===== src/rtl/prog_fetch_pkg.sv =====
// Shared types and helpers for the two-half-word instruction fetch stage.
// Holds the FSM encoding and the half-word address mapping.
package prog_fetch_pkg;

    localparam int INSTR_W = 32;
    localparam int HALF_W  = 16;

    typedef enum logic [1:0] {
        S_IDLE  = 2'd0,
        S_LO    = 2'd1,
        S_HI    = 2'd2,
        S_VALID = 2'd3
    } state_e;

    // Bit 15 of the word address is dropped, so 0x8000+n aliases n.
    function automatic logic [HALF_W-1:0] half_addr(
        input logic [HALF_W-1:0] pc,
        input logic              hi
    );
        return {pc[14:0], hi};
    endfunction

endpackage


===== src/rtl/prog_fetch_lat_counter.sv =====
// Memory-latency counter: counts 0..MEM_LAT-1 while enabled.
// done flags the last cycle of a MEM_LAT-cycle memory access.
module lat_counter #(
    parameter int unsigned MEM_LAT = 1
) (
    input  logic clk,
    input  logic rst,
    input  logic clr,
    input  logic en,
    output logic done
);

    localparam logic [1:0] LAST = 2'(MEM_LAT - 1);

    logic [1:0] cnt_q;
    logic [1:0] cnt_d;

    assign done = (cnt_q == LAST);

    always_comb begin
        cnt_d = cnt_q;
        if (clr) begin
            cnt_d = 2'd0;
        end else if (en) begin
            cnt_d = done ? 2'd0 : cnt_q + 2'd1;
        end
    end

    always_ff @(posedge clk) begin
        if (rst) begin
            cnt_q <= 2'd0;
        end else begin
            cnt_q <= cnt_d;
        end
    end

endmodule


===== src/rtl/prog_fetch.sv =====
// Instruction fetch stage: builds a 32-bit instruction from two
// 16-bit program-memory reads and stalls the core while in flight.
module prog_fetch
    import prog_fetch_pkg::*;
#(
    parameter int unsigned MEM_LAT = 1
) (
    input  logic               clk,
    input  logic               rst,
    input  logic [HALF_W-1:0]  pc_addr,
    input  logic               fetch_req,
    output logic [INSTR_W-1:0] instr,
    output logic               instr_valid,
    output logic               cpu_stall,
    output logic [HALF_W-1:0]  mem_addr,
    output logic               mem_rd,
    input  logic [HALF_W-1:0]  mem_data
);

    if (MEM_LAT < 1 || MEM_LAT > 4) begin : g_bad_lat
        $error("prog_fetch: MEM_LAT must be 1..4");
    end

    state_e              state_q, state_d;
    logic [HALF_W-1:0]   pc_q, pc_d;
    logic [HALF_W-1:0]   lo_q, lo_d;
    logic [INSTR_W-1:0]  instr_q, instr_d;
    logic                valid_q, valid_d;
    logic [HALF_W-1:0]   addr_q, addr_d;
    logic                rd_q, rd_d;
    logic                cnt_en;
    logic                lat_done;

    assign cnt_en = (state_q == S_LO) || (state_q == S_HI);

    lat_counter #(
        .MEM_LAT (MEM_LAT)
    ) u_lat (
        .clk  (clk),
        .rst  (rst),
        .clr  (!cnt_en),
        .en   (cnt_en),
        .done (lat_done)
    );

    always_comb begin
        state_d = state_q;
        pc_d    = pc_q;
        lo_d    = lo_q;
        instr_d = instr_q;
        addr_d  = addr_q;
        valid_d = 1'b0;
        rd_d    = 1'b0;
        unique case (state_q)
            S_IDLE: begin
                pc_d    = pc_addr;
                addr_d  = half_addr(pc_addr, 1'b0);
                rd_d    = 1'b1;
                state_d = S_LO;
            end
            S_LO: begin
                rd_d = 1'b1;
                if (lat_done) begin
                    lo_d    = mem_data;
                    addr_d  = half_addr(pc_q, 1'b1);
                    state_d = S_HI;
                end
            end
            S_HI: begin
                rd_d = 1'b1;
                if (lat_done) begin
                    instr_d = {mem_data, lo_q};
                    valid_d = 1'b1;
                    rd_d    = 1'b0;
                    state_d = S_VALID;
                end
            end
            S_VALID: begin
                valid_d = 1'b1;
                if (fetch_req) begin
                    pc_d    = pc_addr;
                    addr_d  = half_addr(pc_addr, 1'b0);
                    rd_d    = 1'b1;
                    valid_d = 1'b0;
                    state_d = S_LO;
                end
            end
            default: begin
                state_d = S_IDLE;
            end
        endcase
    end

    always_ff @(posedge clk) begin
        if (rst) begin
            state_q <= S_IDLE;
            pc_q    <= '0;
            lo_q    <= '0;
            instr_q <= '0;
            valid_q <= 1'b0;
            addr_q  <= '0;
            rd_q    <= 1'b0;
        end else begin
            state_q <= state_d;
            pc_q    <= pc_d;
            lo_q    <= lo_d;
            instr_q <= instr_d;
            valid_q <= valid_d;
            addr_q  <= addr_d;
            rd_q    <= rd_d;
        end
    end

    assign instr       = instr_q;
    assign instr_valid = valid_q;
    assign cpu_stall   = !valid_q;
    assign mem_addr    = addr_q;
    assign mem_rd      = rd_q;

endmodule

===== config.mk =====
export PLATFORM = ihp-sg13g2
export DESIGN_NAME = prog_fetch
export DESIGN_NICKNAME = d
export VERILOG_FILES = /design/src/rtl/prog_fetch_pkg.sv /design/src/rtl/prog_fetch_lat_counter.sv /design/src/rtl/prog_fetch.sv
export SDC_FILE = /design/constraint.sdc
export NUM_CORES = 1
export LEC_CHECK = 0
export BUFFER_PORTS_ARGS = -buffer_cell sg13g2_buf_1
export CORE_UTILIZATION = 30
export DETAILED_ROUTE_END_ITERATION = 6
export GPL_ROUTABILITY_DRIVEN = 0
export GPL_TIMING_DRIVEN = 0
export HOLD_SLACK_MARGIN = 0.03
export SLEW_MARGIN = 20
export SYNTH_ARGS = -nofsm -noshare
export SYNTH_HDL_FRONTEND = slang
export SYNTH_SLANG_ARGS = --single-unit

===== constraint.sdc =====
create_clock -name clk -period 1.19 [get_ports clk]
set_clock_uncertainty 0.15 [all_clocks]
set_input_delay 0.0595 -clock clk [delete_from_list [all_inputs] [get_ports clk]]
set_output_delay 0.0595 -clock clk [all_outputs]
set_load 0.05 [all_outputs]

# Word level (Yosys, flattened, before mapping)
# Index checks and enable logic that the tools add are counted.
[word_totals] ff_bits=85 wordCells=44 output_inout_bits=51
[op_classes] reduce_logical=13 mux=15 n_bitwise=1 eq_ne=6 addsub=1
[op_table] cell="$pmux W16 S3" count=1
[op_table] cell="$mux W16" count=2
[op_table] cell="$pmux W15 S2" count=1
[op_table] cell="$mux W15" count=1
[op_table] cell="$pmux W2 S4" count=1
[op_table] cell="$mux W2" count=3
[op_table] cell="$reduce_and A2 Y1" count=3
[op_table] cell="$reduce_and A3 Y1" count=2
[op_table] cell="$eq A2 B2 Y1 const B" count=2
[op_table] cell="$logic_not A2 Y1" count=2
[op_table] cell="$mux W1" count=4
[op_table] cell="$ne A2 B1 Y1 const B" count=2
[op_table] cell="$pmux W1 S3" count=1
[op_table] cell="$reduce_bool A3 Y1" count=1
[op_table] cell="$reduce_or A3 Y1" count=1
[op_table] cell="$add A2 B1 Y2 const B" count=1
[op_table] cell="$eq A2 B1 Y1 const B" count=1
[op_table] cell="$ne A2 B2 Y1 const B" count=1
[op_table] cell="$pmux W1 S2" count=1
[op_table] cell="$reduce_bool A2 Y1" count=1
[op_table] cell="$reduce_or A2 Y1" count=1
[op_table] cell="$logic_not A1 Y1" count=1
[op_table] cell="$logic_or A1 B1 Y1" count=1
[op_table] cell="$not A1 Y1" count=1

# Longest topological paths before layout
# Gate-level depths: netlist (run 1).
[logic_depth] depth_word=4 mapped_depth=7 mapped_depth_nobuf=4

# Cells and area by module
# From an unflattened synthesis (run 1), not the netlist that was laid out.
[unflattened] cells_unflattened=400 hier_area_um2=7119.7
[by_module_without_submodules] module="prog_fetch" n_inst=1 area_per_inst_um2=6920.1 seq_area_each_um2=4066.1 cells_per_inst=390
[by_module_without_submodules] module="lat_counter" n_inst=1 area_per_inst_um2=199.6 seq_area_each_um2=98.0 cells_per_inst=10

# Worst setup path after synthesis (run 1)
# Ideal clock, no wire load.
[synth_path] path_kind="reg-to-reg" start="reg state_q[1]" end="reg lo_q[10]" n_path_buf=3 t_arrival_ps=810 setup_time_ps=127 stages_incl_launch_ff=8 path_slack_ps=103 path_cell_list="dfrbpq_1 > buf_8 > nand2b_2 > buf_8 > nor2_2 > buf_8 > nand2_2 > a21oi_2"
[synth_between] elab_chain_len=2
[synth_rtl] item="start, declared" line_no="prog_fetch.sv:24" source="state_e state_q, state_d;"
[synth_rtl] item="start signal, assigned" line_no="prog_fetch.sv:104" source="state_q <= state_d;"
[synth_rtl] item="$eq A2 B1 Y1" line_no="prog_fetch.sv:54" source="unique case (state_q)"
[synth_rtl] item="$reduce_and A2 Y1 (no line)"
[synth_rtl] item="end signal, assigned" line_no="prog_fetch.sv:106" source="lo_q <= lo_d;"
[synth_rtl] item="end, declared" line_no="prog_fetch.sv:26" source="logic [HALF_W-1:0] lo_q, lo_d;"
# Every way passes these cells.
# A chain may end at the register's enable or synchronous reset.

# Worst setup path after layout (run 1)
[layout_path] start="reg u_lat.cnt_q[0]" end="reg addr_q[12] (netlist: mem_addr[12])"
[layout_between] elab_chain_len=3
[layout_rtl] item="start, declared" line_no="prog_fetch_lat_counter.sv:15" source="logic [1:0] cnt_q;"
[layout_rtl] item="start signal, assigned" line_no="prog_fetch_lat_counter.sv:33" source="cnt_q <= cnt_d;"
[layout_rtl] item="$logic_not A2 Y1" line_no="prog_fetch_lat_counter.sv:18" source="assign done = (cnt_q == LAST);"
[layout_rtl] item="$ne A2 B1 Y1 (no line)"
[layout_rtl] item="$reduce_and A3 Y1 (no line)"
[layout_rtl] item="end signal, assigned" line_no="prog_fetch.sv:109" source="addr_q <= addr_d;"
[layout_rtl] item="end, declared" line_no="prog_fetch.sv:29" source="logic [HALF_W-1:0] addr_q, addr_d;"
# Every way passes these cells.

==> results list, run 1 <==
- Walking the worst path, the cells encountered are or2_1, a22oi_1, buf_2, buf_8, nand2b_1, a21oi_2.
- The average instance in the mapped netlist occupies 17.79 sq um.
* Status: finished with violations
- Placed wire-length estimate: 11970 microns
- On the worst path, the slowest cell contributes a delay of 0.19 ns.
- The worst path in the final design needs a cycle of 1.189 ns, including I/O delays and setup.
- In the global route stage, Metal3 resource usage came out at 8.741%.
* Final clock period utilization by the worst path: 99.89%
- Upper clock frequency limit: 841.2 MHz
- The filler cells instantiated in the layout total 1395.
- Tap insertion was completed with 0 tapcells.
- After clock tree synthesis, the clock-pin slew on the worst setup and hold paths is 0.03 ns.
- Sequential area share after synthesis: 59.56%
- Kind of end point of the critical path: flip-flop
* Final net count: 693
* Area of the mapped netlist: 6991 sq um
- Entering global routing, the biggest net connects 17 pins.
- Worst slew margin: 89.92%
- Startpoint of the worst-slack reg-to-reg timing path: u_lat.cnt_q[0]$_SDFF_PP0_
- The slowest stage of the critical path is the sg13g2_dfrbpq_2 cell.
- STA puts the critical path data arrival time at 1.21 ns.
- Port buffering added 83 buffers.
* Yosys warning total: 1
- Final routed wire length divided by cell count: 23.63 microns
- Worst slew pin tran: 0.2527 ns
- The sequential cells in the finished layout cover a total of 4171 sq um.
- The routed layout has 3296 vias.
- RSZ-0062 raised after global routing: yes
- The worst register-to-register path ends at mem_addr[12]$_SDFFE_PP0P_.
- The worst register-to-register path has a setup slack of 0.001 ns.
* Post-detailed-route DRC marker count: 0
- Initial core utilization: 30.39%
- Height of the die: 187.7 microns
- Routed via count divided by cell count: 4.942
- The number of different library cells used by synthesis comes to 24.
- Total power density per cell area: 786.3 nW/um^2
- The clock tree synthesis step divided the H-tree into 4 levels.
* Critical path origin: u_lat.cnt_q[0]$_SDFF_PP0_
- Setup violations remaining at the end of the flow were counted as 0.
- Max-slew violation count: 0
- Leaving out fill and tap cells, the most frequent cells in the layout are 126 x sg13g2_nand2_1, 114 x sg13g2_buf_1, 85 x sg13g2_tiehi.
- In this run the count of I/O pins placed on the die edge is 86.
- GR Layer Usage Metal2: 17.16%
* Category of the worst setup path launch point: flip-flop
* Global-route usage over all layers: 6.228%
- The post-route netlist has 15.44% of its cells at a drive strength greater than 1.
- Routed wire length: 15760 microns
- The critical path is of the reg2reg type.
* Post-Layout Cell Count: 667
- Initial DRC count: 178
- R2R cell count: 6
- Clock tree root driver cell: sg13g2_buf_8
* Syn-to-layout area delta: 47.26%
- Post-DRT Antenna Nets: 0
* CP max FO: 8
- VDD sags by at most 15910 uV.
* Area of the multi-input gates: 2589 sq um
- Violated checks: max-fanout violations
- For this design, the sink count on the clock tree is 85.
* Number of search-and-repair iterations in the first detailed-routing pass: 4
* Synthesized instance count: 393
- Number of antenna violations at the first check in global routing: 0
* Max Root-Sink Buffers: 2
- Most utilized layer in the global route result: Metal2
- Including well taps, the total number of placed cells is 585.
* Site Rows: 40
- Most common cell after layout, fill and taps aside: sg13g2_nand2_1
- Summed over all layers, the global routing overflow is 0.
* Maxcap violations: 0
* Reported leakage power: 860.2 nW
- Final hold violations: 0
* Required time of the worst setup path: 1.21 ns
- In this run the worst hold path is classified as reg2reg.
- Setup total negative slack on the finished layout was measured at 0 ns.
- Number of max-fanout violations in the final report: 1
* End point of the critical path: mem_addr[12]$_SDFFE_PP0P_
* Clock buffers created by TritonCTS: 17
- The die covers 35210 sq um.
* Number of flip-flops and latches in the synthesized netlist: 85
- The via count of the first global-routing pass is 3591.
* Wire length of the first global-routing pass: 24620 microns
* Width of the die: 187.7 microns
- 0 antenna diodes ended up in the layout.
- Global routing consumed, on the Metal4 layer, 0% of the routing resources.
* Core Area: 23010 sq um
- Among all flip-flop cells after synthesis, the most frequent one is sg13g2_dfrbpq_1.
- Clock latency of the later-clocked register in the worst-skew pair: 0.30 ns
- TritonCTS built the clock tree.
## worst min-delay path by stage
stage               slack (ns)                  start  depth (start not counted)                endpoint
floorplan                0.009           mem_data[10]                          2   lo_q[10]$_SDFFE_PP0P_
global placement           0.1             pc_addr[8]                          3    pc_q[8]$_SDFFE_PP0P_
detailed placement         0.1                    rst                          2  instr[25]$_SDFFE_PP0P_
CTS                       0.13  lo_q[13]$_SDFFE_PP0P_                          2  instr[13]$_SDFFE_PP0P_
global route              0.14  lo_q[13]$_SDFFE_PP0P_                          2  instr[13]$_SDFFE_PP0P_
finish                    0.14  lo_q[13]$_SDFFE_PP0P_                          2  instr[13]$_SDFFE_PP0P_
## report_power, final
group / internal (W) / switching, W
clock: 0.00204 / 0.000934
combinational: 0.000434 / 0.000540
sequential: 0.00409 / 0.0000573
total: 0.00656 / 0.00153
## what timing repair did
item	4_1_cts	5_1_grt
gates resized for setup	47	39
endpoints found under the setup margin	79	67
setup buffers	21	4
hold endpoints to repair	66	0
pin swaps	7	11
hold buffers	36	0
## cells in the mapped netlist, drive strengths merged (2+ instances only)
cell	n	share of area [%]
and2	2	0.26
nor2	6	0.73
nand2	144	15
a21oi	83	11
buf	27	4.5
inv	2	0.16
or2	2	0.26
dfrbpq	85	60
nor2b	2	0.31
nand2b	19	2.5
mux2	15	3.9
nor3	2	0.26
## layout make-up
cell class              instances  area share, %
flip-flops and latches         85          40.52
multi-input cells             278          25.15
repair buffers                166          17.40
clock buffers                  17          7.279
tie cells                      85          5.992
plain buffers                  23          2.979
clock inverters                11         0.5816
inverters                       2         0.1057
## layer usage
metal | share of wire [%] | wire (microns)
Metal2 | 60 | 9423
Metal3 | 39 | 6151
Metal4 | 1.2 | 188
Metal5 | 0 | 0
## worst max-delay path: cells and delay by family (launching register included)
family                 cells  cell delay, ns
AO/OA/AOI/OAI              2            0.25
flip-flops                 1            0.19
AND/OR/NAND/NOR            2            0.25
buffers and inverters      2            0.23
## metrics by stage
step           power [W]  util, %  hold WS, ns  cell area (sq um)  worst slack (ns)
2_1_floorplan   0.004693        -     0.008676               7601            0.1033
5_1_grt         0.008367    44.75       0.1418              10290          -0.06700
3_5_place_dp    0.004932    36.44      0.09723               8384           -0.5427
3_3_place_gp    0.004882    35.65      0.09625               8203          -0.05372
6_report        0.008094    44.75       0.1407              10290          0.001277
4_1_cts         0.008093    44.02       0.1313              10130          -0.01864
## registers in the layout (all words and copies together), names as in the netlist
| name | flops |
|---|---|
| u_lat.cnt_q | 2 |
| instr_valid | 1 |
| state_q | 2 |
| mem_rd | 1 |
| instr | 32 |
| lo_q | 16 |
| mem_addr | 16 |
| pc_q | 15 |
## kinds of logic after synthesis
kind of cell / after synthesis / synth area share, %
XOR/XNOR: 1 / 0.2076
other: 1 / 0.1038
AO/OA/AOI/OAI: 85 / 11.81
multiplexers: 15 / 3.893
flip-flops: 85 / 59.56
buffers and inverters: 29 / 4.646
AND/OR/NAND/NOR: 177 / 19.78
Power figures use the tool's default switching activity.
==> inputs of run 2 (changes only) <==
--- a/config.mk
+++ b/config.mk
@@ -7,4 +7,5 @@
 export LEC_CHECK = 0
 export BUFFER_PORTS_ARGS = -buffer_cell sg13g2_buf_1
+export CAP_MARGIN = 5
 export CORE_UTILIZATION = 30
 export DETAILED_ROUTE_END_ITERATION = 6
==> constraint.sdc (replaced) <==
create_clock -name clk -period 1.19 [get_ports clk]
set_clock_uncertainty 0.15 [all_clocks]
set_input_delay 0.1785 -clock clk [delete_from_list [all_inputs] [get_ports clk]]
set_output_delay 0.1785 -clock clk [all_outputs]
set_load 0.05 [all_outputs]
==> run 2 against run 1 <==
The run still ends with max-fanout violations unresolved. Critical path depth is the same. Die area unchanged. Final cell count stayed put. Routed wire length hardly changed. Worst setup slack better by 0.0026 ns.
==> results list, run 2 (synthesis gave the netlist of run 1 again) <==
- Status: finished with violations
- Dpl cell area: 8384 sq um (unchanged)
- Syn-to-layout area delta: 47.00%
- Final net count: 693 (unchanged)
* Core Area: 23010 sq um (unchanged)
- Worst slew margin: 89.77% (-0.15 points)
- Routed wire length on Metal4: 223 microns (+19%)
- The residual antenna-violating net count after detailed routing came to 0 (unchanged).
* Tapcell count: 0 (unchanged)
- The insertion delay of the later-clocked pin in the worst-skew pair was 0.30 ns (about the same).
* Number of logic stages on the critical path including buffering: 6 (unchanged)
- Reported leakage power: 862.1 nW (+0.22%)
* Critical path origin: u_lat.cnt_q[0]$_SDFF_PP0_
* Min Tclk post-route: 1.186 ns (-0.002574 ns)
* Hold slack final: 0.05561 ns (-0.08509 ns)
* Diode count: 0 (unchanged)
- Critical path start-end classification: reg2reg
* Routed wl Metal3: 6113 microns (-0.62%)
- Category of the worst setup path launch point: flip-flop
- The first-pass GRT wire length came to 24580 microns (-0.15%).
- The worst register-to-register path begins at u_lat.cnt_q[0]$_SDFF_PP0_.
- The number of placed I/O pins is 86 (unchanged).
* Maximum number of pins on one net before global-route repair: 17 (unchanged)
* Number of max-fanout violations in the final report: 1 (unchanged)
- Height of the die: 187.7 microns (unchanged)
* Most frequent cells in the layout: 127 x sg13g2_nand2_1, 116 x sg13g2_buf_1, 85 x sg13g2_tiehi
- The worst hold path belongs to the class in2reg.
- The area of the die is 35210 sq um (unchanged).
* Required time of the worst setup path: 1.21 ns (about the same)
- Post-detailed-route DRC marker count: 0 (unchanged)
- The HPWL after detailed placement was 11970 microns (unchanged).
* CP peak stage delay: 0.19 ns (about the same)
- The power per standard cell area came to 787.6 nW/um^2 (+0.17%).
* Clock-pin slew reported for the worst setup and hold paths after clock tree synthesis: 0.03 ns (about the same)
- The final standard cell area without fillers is 10280 sq um (-0.18%).
- The number of antenna violations at the first check in global routing was 0 (unchanged).
- The post-route Metal2 wirelength is 9415 microns (about the same).
- Kind of end point of the critical path: flip-flop
- Final routed wire length divided by cell count: 23.62 microns (about the same)
- Maxcap violations: 0 (unchanged)
- The count of port buffers added during placement was 83 (unchanged).
* GR Overflow Total: 0 (unchanged)
* R2R cell count: 6 (unchanged)
* Critical path, cell by cell: or2_1, a22oi_1, buf_2, buf_8, nand2b_1, a21oi_2
- Final hold violations: 0 (unchanged)
* Slowest cell on crit path: sg13g2_dfrbpq_2
* Routed wire length: 15750 microns (about the same)
- Max Root-Sink Buffers: 2 (unchanged)
- CP max FO: 8 (unchanged)
* Total via count in the routed design: 3303 (+0.21%)
* Worst vdd rail ir drop: 15900 uV (about the same)
- Post-place setup slack: -0.5427 ns (unchanged)
* Most common cell after layout, fill and taps aside: sg13g2_nand2_1
* # clock sinks: 85 (unchanged)
* Width of the die: 187.7 microns (unchanged)
* Category of cells accounting for the largest share of critical-path delay: simple AND/OR/NAND/NOR gates
- The via count of the first global-routing pass came to 3596 (+0.14%).
- Upper clock frequency limit: 843.1 MHz (+0.22%)
- The transition time at the pin with the least slew margin was 0.2564 ns (+0.003713 ns).
* TritonCTS clock tree: done
- The final worst slack came to 0.003852 ns (+0.002575 ns).
* Violated checks: max-fanout violations
* Site Rows: 40 (unchanged)
- Largest register FFs: 32 (unchanged)
- Clock tree root driver cell: sg13g2_buf_8
- The iteration-0 DRC count of the detailed router is 172 (-3.4%).
- Final clock period utilization by the worst path: 99.68% (-0.22 points)
* Worst Hold Launch: rst
* Initial core utilization: 30.39% (unchanged)
- Setup repair after global routing could not meet its margin everywhere.
- Clock buffers created by TritonCTS: 17 (unchanged)
* Maximum level of the CTS H-tree: 4 (unchanged)
- Global-route usage over all layers: 6.211% (-0.016 points)
- The fraction of final layout cells sized beyond drive strength 1 is 14.69% (-0.75 points).
* Routed via count divided by cell count: 4.952 (+0.21%)
- The worst hold path depth was 3 (+1).
- Crit path buffers/inverters: 2 (unchanged)
* Final setup violating endpoints: 0 (unchanged)
- The number of iterations in the first detailed-routing pass is 4 (unchanged).
- Max-slew violation count: 0 (unchanged)
- The arrival time at the worst endpoint came to 1.20 ns (about the same).
[run 2: worst paths after layout]
path,to,slack (ns)
worst max-delay path,mem_addr[12]$_SDFFE_PP0P_,0.004
worst min-delay path,lo_q[10]$_SDFFE_PP0P_,0.06
worst max register to register,mem_addr[12]$_SDFFE_PP0P_,0.004
worst min register to register,instr[13]$_SDFFE_PP0P_,0.14
[run 2: metrics by stage]
| stage | std cells | TNS (ns) | utilization [%] | power (W) |
|---|---|---|---|---|
| detailed placement | 585 | -21.75 | 36.44 | 0.004932 |
| global placement | 560 | -1.056 | 35.65 | 0.004882 |
| finish | 667 | 0 | 44.67 | 0.008094 |
| global route | 667 | -0.5773 | 44.67 | 0.008363 |
| CTS | 668 | -0.03454 | 44.02 | 0.008093 |
| floorplan | 477 | 0 | - | 0.004693 |
[run 2: routing by layer]
| layer | up-vias | share of wire, % | track usage [%] |
|---|---|---|---|
| Metal1 | 1804 | - | - |
| Metal2 | 1457 | 60 | 17.07 |
| Metal3 | 42 | 39 | 8.751 |
| Metal4 | 0 | 1.4 | 0 |
| Metal5 | - | 0 | 0 |
[run 2: power breakdown]
group          internal [W]  switching (W)
Sequential          0.00409      0.0000569
Clock               0.00204       0.000938
Combinational      0.000433       0.000537
Total               0.00656        0.00153
[run 2: timing repair]
item | CTS | global route
endpoints found under the hold margin | 56 | 0
hold buffers | 36 | 0
setup buffers | 21 | 4
resized for setup | 47 | 34
endpoints found under the setup margin | 79 | 66
pin swaps | 7 | 10
[run 2: layout make-up]
type | instances | area [sq um]
Clock inverter | 11 | 59.88
Timing Repair Buffer | 166 | 1787
Tie cell | 85 | 616.9
Buffer | 23 | 306.6
Multi-Input combinational cell | 278 | 2575
Sequential cell | 85 | 4171
Clock buffer | 17 | 749.3
Inverter | 2 | 10.89
Fill cell | 1393 | 12730
[run 2: worst register-to-register path, stage delays in order (launching register included)]
cell and delay (ns):
sg13g2_dfrbpq_2 0.19, sg13g2_or2_1 0.16, sg13g2_a22oi_1 0.18, sg13g2_buf_2 0.14, sg13g2_buf_8 0.09, sg13g2_nand2b_1 0.09, sg13g2_a21oi_2 0.06
==> inputs of run 3 (changes only) <==
- PLACE_DENSITY: default -> 0.61
==> run 3 against run 2 <==
The flow still finishes with violations (max-fanout violations). Worst hold slack better by 0.0097 ns. Non-clock buffer count up 2. Clock-buffer cell count unchanged. Register-to-register slack about the same. Largest power group unchanged.
==> results list, run 3 (synthesis gave the netlist of run 1 again) <==
- The run finished, with violations left.
- Violated checks: max-fanout violations
* Width of the die: 187.7 microns (unchanged)
- Final clock period utilization by the worst path: 98.55% (-1.1 points)
- Number of search-and-repair iterations in the first detailed-routing pass: 4 (unchanged)
* Min Tclk post-route: 1.173 ns (-0.01342 ns)
- The total number of H-tree levels came to 4 (unchanged).
- The first-pass GRT wire length came to 24270 microns (-1.3%).
* Util after Layout: 45.74% (+1.1 points)
* Post-Layout Cell Count: 669 (+0.30%)
* Final setup violating endpoints: 0 (unchanged)
- Critical path start-end classification: reg2reg
- The net count reported at finish was 695 (+0.29%).
- Slowest cell on crit path: sg13g2_dfrbpq_2
- Number of max-fanout violations in the final report: 1 (unchanged)
* Max-slew violation count: 0 (unchanged)
- RSZ-0062 raised after global routing: yes
- Leaving out fill and tap cells, the most frequent cell in the layout is sg13g2_buf_1.
- The number of cells traversed by the worst register-to-register path is 8 (+2).
- The worst hold path belongs to the class in2reg.
* Diode count: 0 (unchanged)
- Number of I/O port buffers: 83 (unchanged)
- The iteration-0 DRC count of the detailed router came to 138 (-20%).
- Syn-to-layout area delta: 50.53%
- CP max FO: 8 (unchanged)
- Total via count in the routed design: 3282 (-0.64%)
- The total routing resource utilization after global routing is 6.170% (-0.041 points).
- The DRC violation count after routing is 0 (unchanged).
- The residual antenna-violating net count after detailed routing is 0 (unchanged).
- Largest register FFs: 32 (unchanged)
- The cell count after placement came to 585 (unchanged).
* Routed via count divided by cell count: 4.906 (-0.93%)
- Final hold violations: 0 (unchanged)
- The number of cells on the critical path is 8 (+2).
* Tot Pwr: 0.008153 W (+0.73%)
- The number of buffers added by the clock tree synthesis step was 17 (unchanged).
- Traced cell by cell, the critical path runs through or2_1, buf_1, nor2_2, buf_8, buf_8, buf_16, nand2_1, a21oi_1.
- Category of the worst setup path launch point: flip-flop
- The average detailed-routed wire length per instance came to 23.72 microns (+0.45%).
- The worst setup path is captured at a flip-flop.
- GR Overflow Total: 0 (unchanged)
- The area of the core is 23010 sq um (unchanged).
- The via count of the first global-routing pass came to 3536 (-1.7%).
* Height of the die: 187.7 microns (unchanged)
* Worst slew margin: 89.96% (+0.19 points)
- The CTS sink count is 85 (unchanged).
- Required time of the worst setup path: 1.21 ns (about the same)
* Initial core utilization: 30.39% (unchanged)
- Hold Path Stages: 3 (unchanged)
- TritonCTS clock tree: done
- The power per standard cell area came to 774.8 nW/um^2 (-1.6%).
* Maxcap violations: 0 (unchanged)
- Worst slew pin tran: 0.2518 ns (-0.004647 ns)
* Max Root-Sink Buffers: 2 (unchanged)
- The root buffer cell chosen for the clock tree is sg13g2_buf_8.
- The worst hold slack came to 0.06530 ns (+0.009690 ns).
* Crit path buffers/inverters: 4 (+2)
- The cell that appears most often on the critical path is sg13g2_buf_8.
- Upper clock frequency limit: 852.7 MHz (+1.1%)
- Die ar.: 35210 sq um (unchanged)
- The leakage power was 854.9 nW (-0.83%).
- The number of placement rows was 40 (unchanged).
- Worst vdd rail ir drop: 9349 uV (-41%)
- The top cell types in the final layout, fill and taps aside, are 119 x sg13g2_buf_1, 118 x sg13g2_nand2_1, 85 x sg13g2_tiehi.
- The pin count of the biggest net entering global routing is 17 (unchanged).
- Clock-pin slew reported for the worst setup and hold paths after clock tree synthesis: 0.03 ns (about the same)
* Tapcell count: 0 (unchanged)
- Category of cells accounting for the largest share of critical-path delay: buffers and inverters
- CP peak stage delay: 0.19 ns (about the same)
- The number of antenna violations at the first check in global routing is 0 (unchanged).
* Placed wire-length estimate: 11870 microns (-0.83%)
* Top-level I/O count: 86 (unchanged)
* Critical path arrival: 1.19 ns (about the same)
- Fraction of layout cells with a size suffix above 1: 16.44% (+1.7 points)
* Routed wire length: 15870 microns (+0.76%)
- Setup slack, reg-to-reg: 0.02 ns (about the same)
* Clock latency of the later-clocked register in the worst-skew pair: 0.30 ns (about the same)
[run 3: cell count changes in the layout (fill, tap and decap cells not counted), sizes merged]
cell,delta
buf,+2
[run 3: what timing repair did]
action	in CTS	in global routing
resized for setup	49	55
pin swaps	6	14
hold endpoints to repair	64	2
setup endpoints to repair	79	68
setup buffers	21	5
hold buffers	35	1
[run 3: per-layer routing]
metal	wire length [microns]	up-vias	global-route usage, %	part of all wire, %
Metal5	0	-	0	0
Metal1	-	1807	-	-
Metal2	9241	1433	16.52	58
Metal4	190	0	0	1.2
Metal3	6440	42	9.031	41
[run 3: final timing paths]
kind,endpoint,startpoint
worst max-delay path,instr[30]$_SDFFE_PP0P_,u_lat.cnt_q[1]$_SDFF_PP0_
worst min-delay path,lo_q[10]$_SDFFE_PP0P_,rst
worst max register to register,instr[30]$_SDFFE_PP0P_,u_lat.cnt_q[1]$_SDFF_PP0_
worst min register to register,instr[0]$_SDFFE_PP0P_,lo_q[0]$_SDFFE_PP0P_
[run 3: power breakdown]
group          switching (W)  internal, W
sequential         0.0000587      0.00409
combinational       0.000549     0.000482
clock               0.000933      0.00204
[run 3: layout make-up]
cell class / count / area [sq um]
inverter: 2 / 10.89
clock buffer: 17 / 749.3
multi-input combinational: 278 / 2631
fill: 1374 / 12480
clock inverter: 11 / 59.88
sequential: 85 / 4171
buffer: 25 / 393.7
timing repair buffer: 166 / 1891
tie: 85 / 616.9
[run 3: through the flow]
| step | setup WS [ns] | cell area [sq um] | setup TNS, ns |
|---|---|---|---|
| after floorplan | 0.1033 | 7601 | 0 |
| after global placement | -0.05961 | 8203 | -1.139 |
| after detailed placement | -0.5470 | 8384 | -21.69 |
| after CTS | -0.02714 | 10180 | -0.1679 |
| after global routing | -0.05717 | 10520 | -1.240 |
| final | 0.01728 | 10520 | 0 |
[run 3: worst register-to-register path, stage delays in order (launching register included)]
cell	delay, ns
sg13g2_dfrbpq_2	0.19
sg13g2_or2_1	0.14
sg13g2_buf_1	0.10
sg13g2_nor2_2	0.09
sg13g2_buf_8	0.10
sg13g2_buf_8	0.08
sg13g2_buf_16	0.07
sg13g2_nand2_1	0.05
sg13g2_a21oi_1	0.07
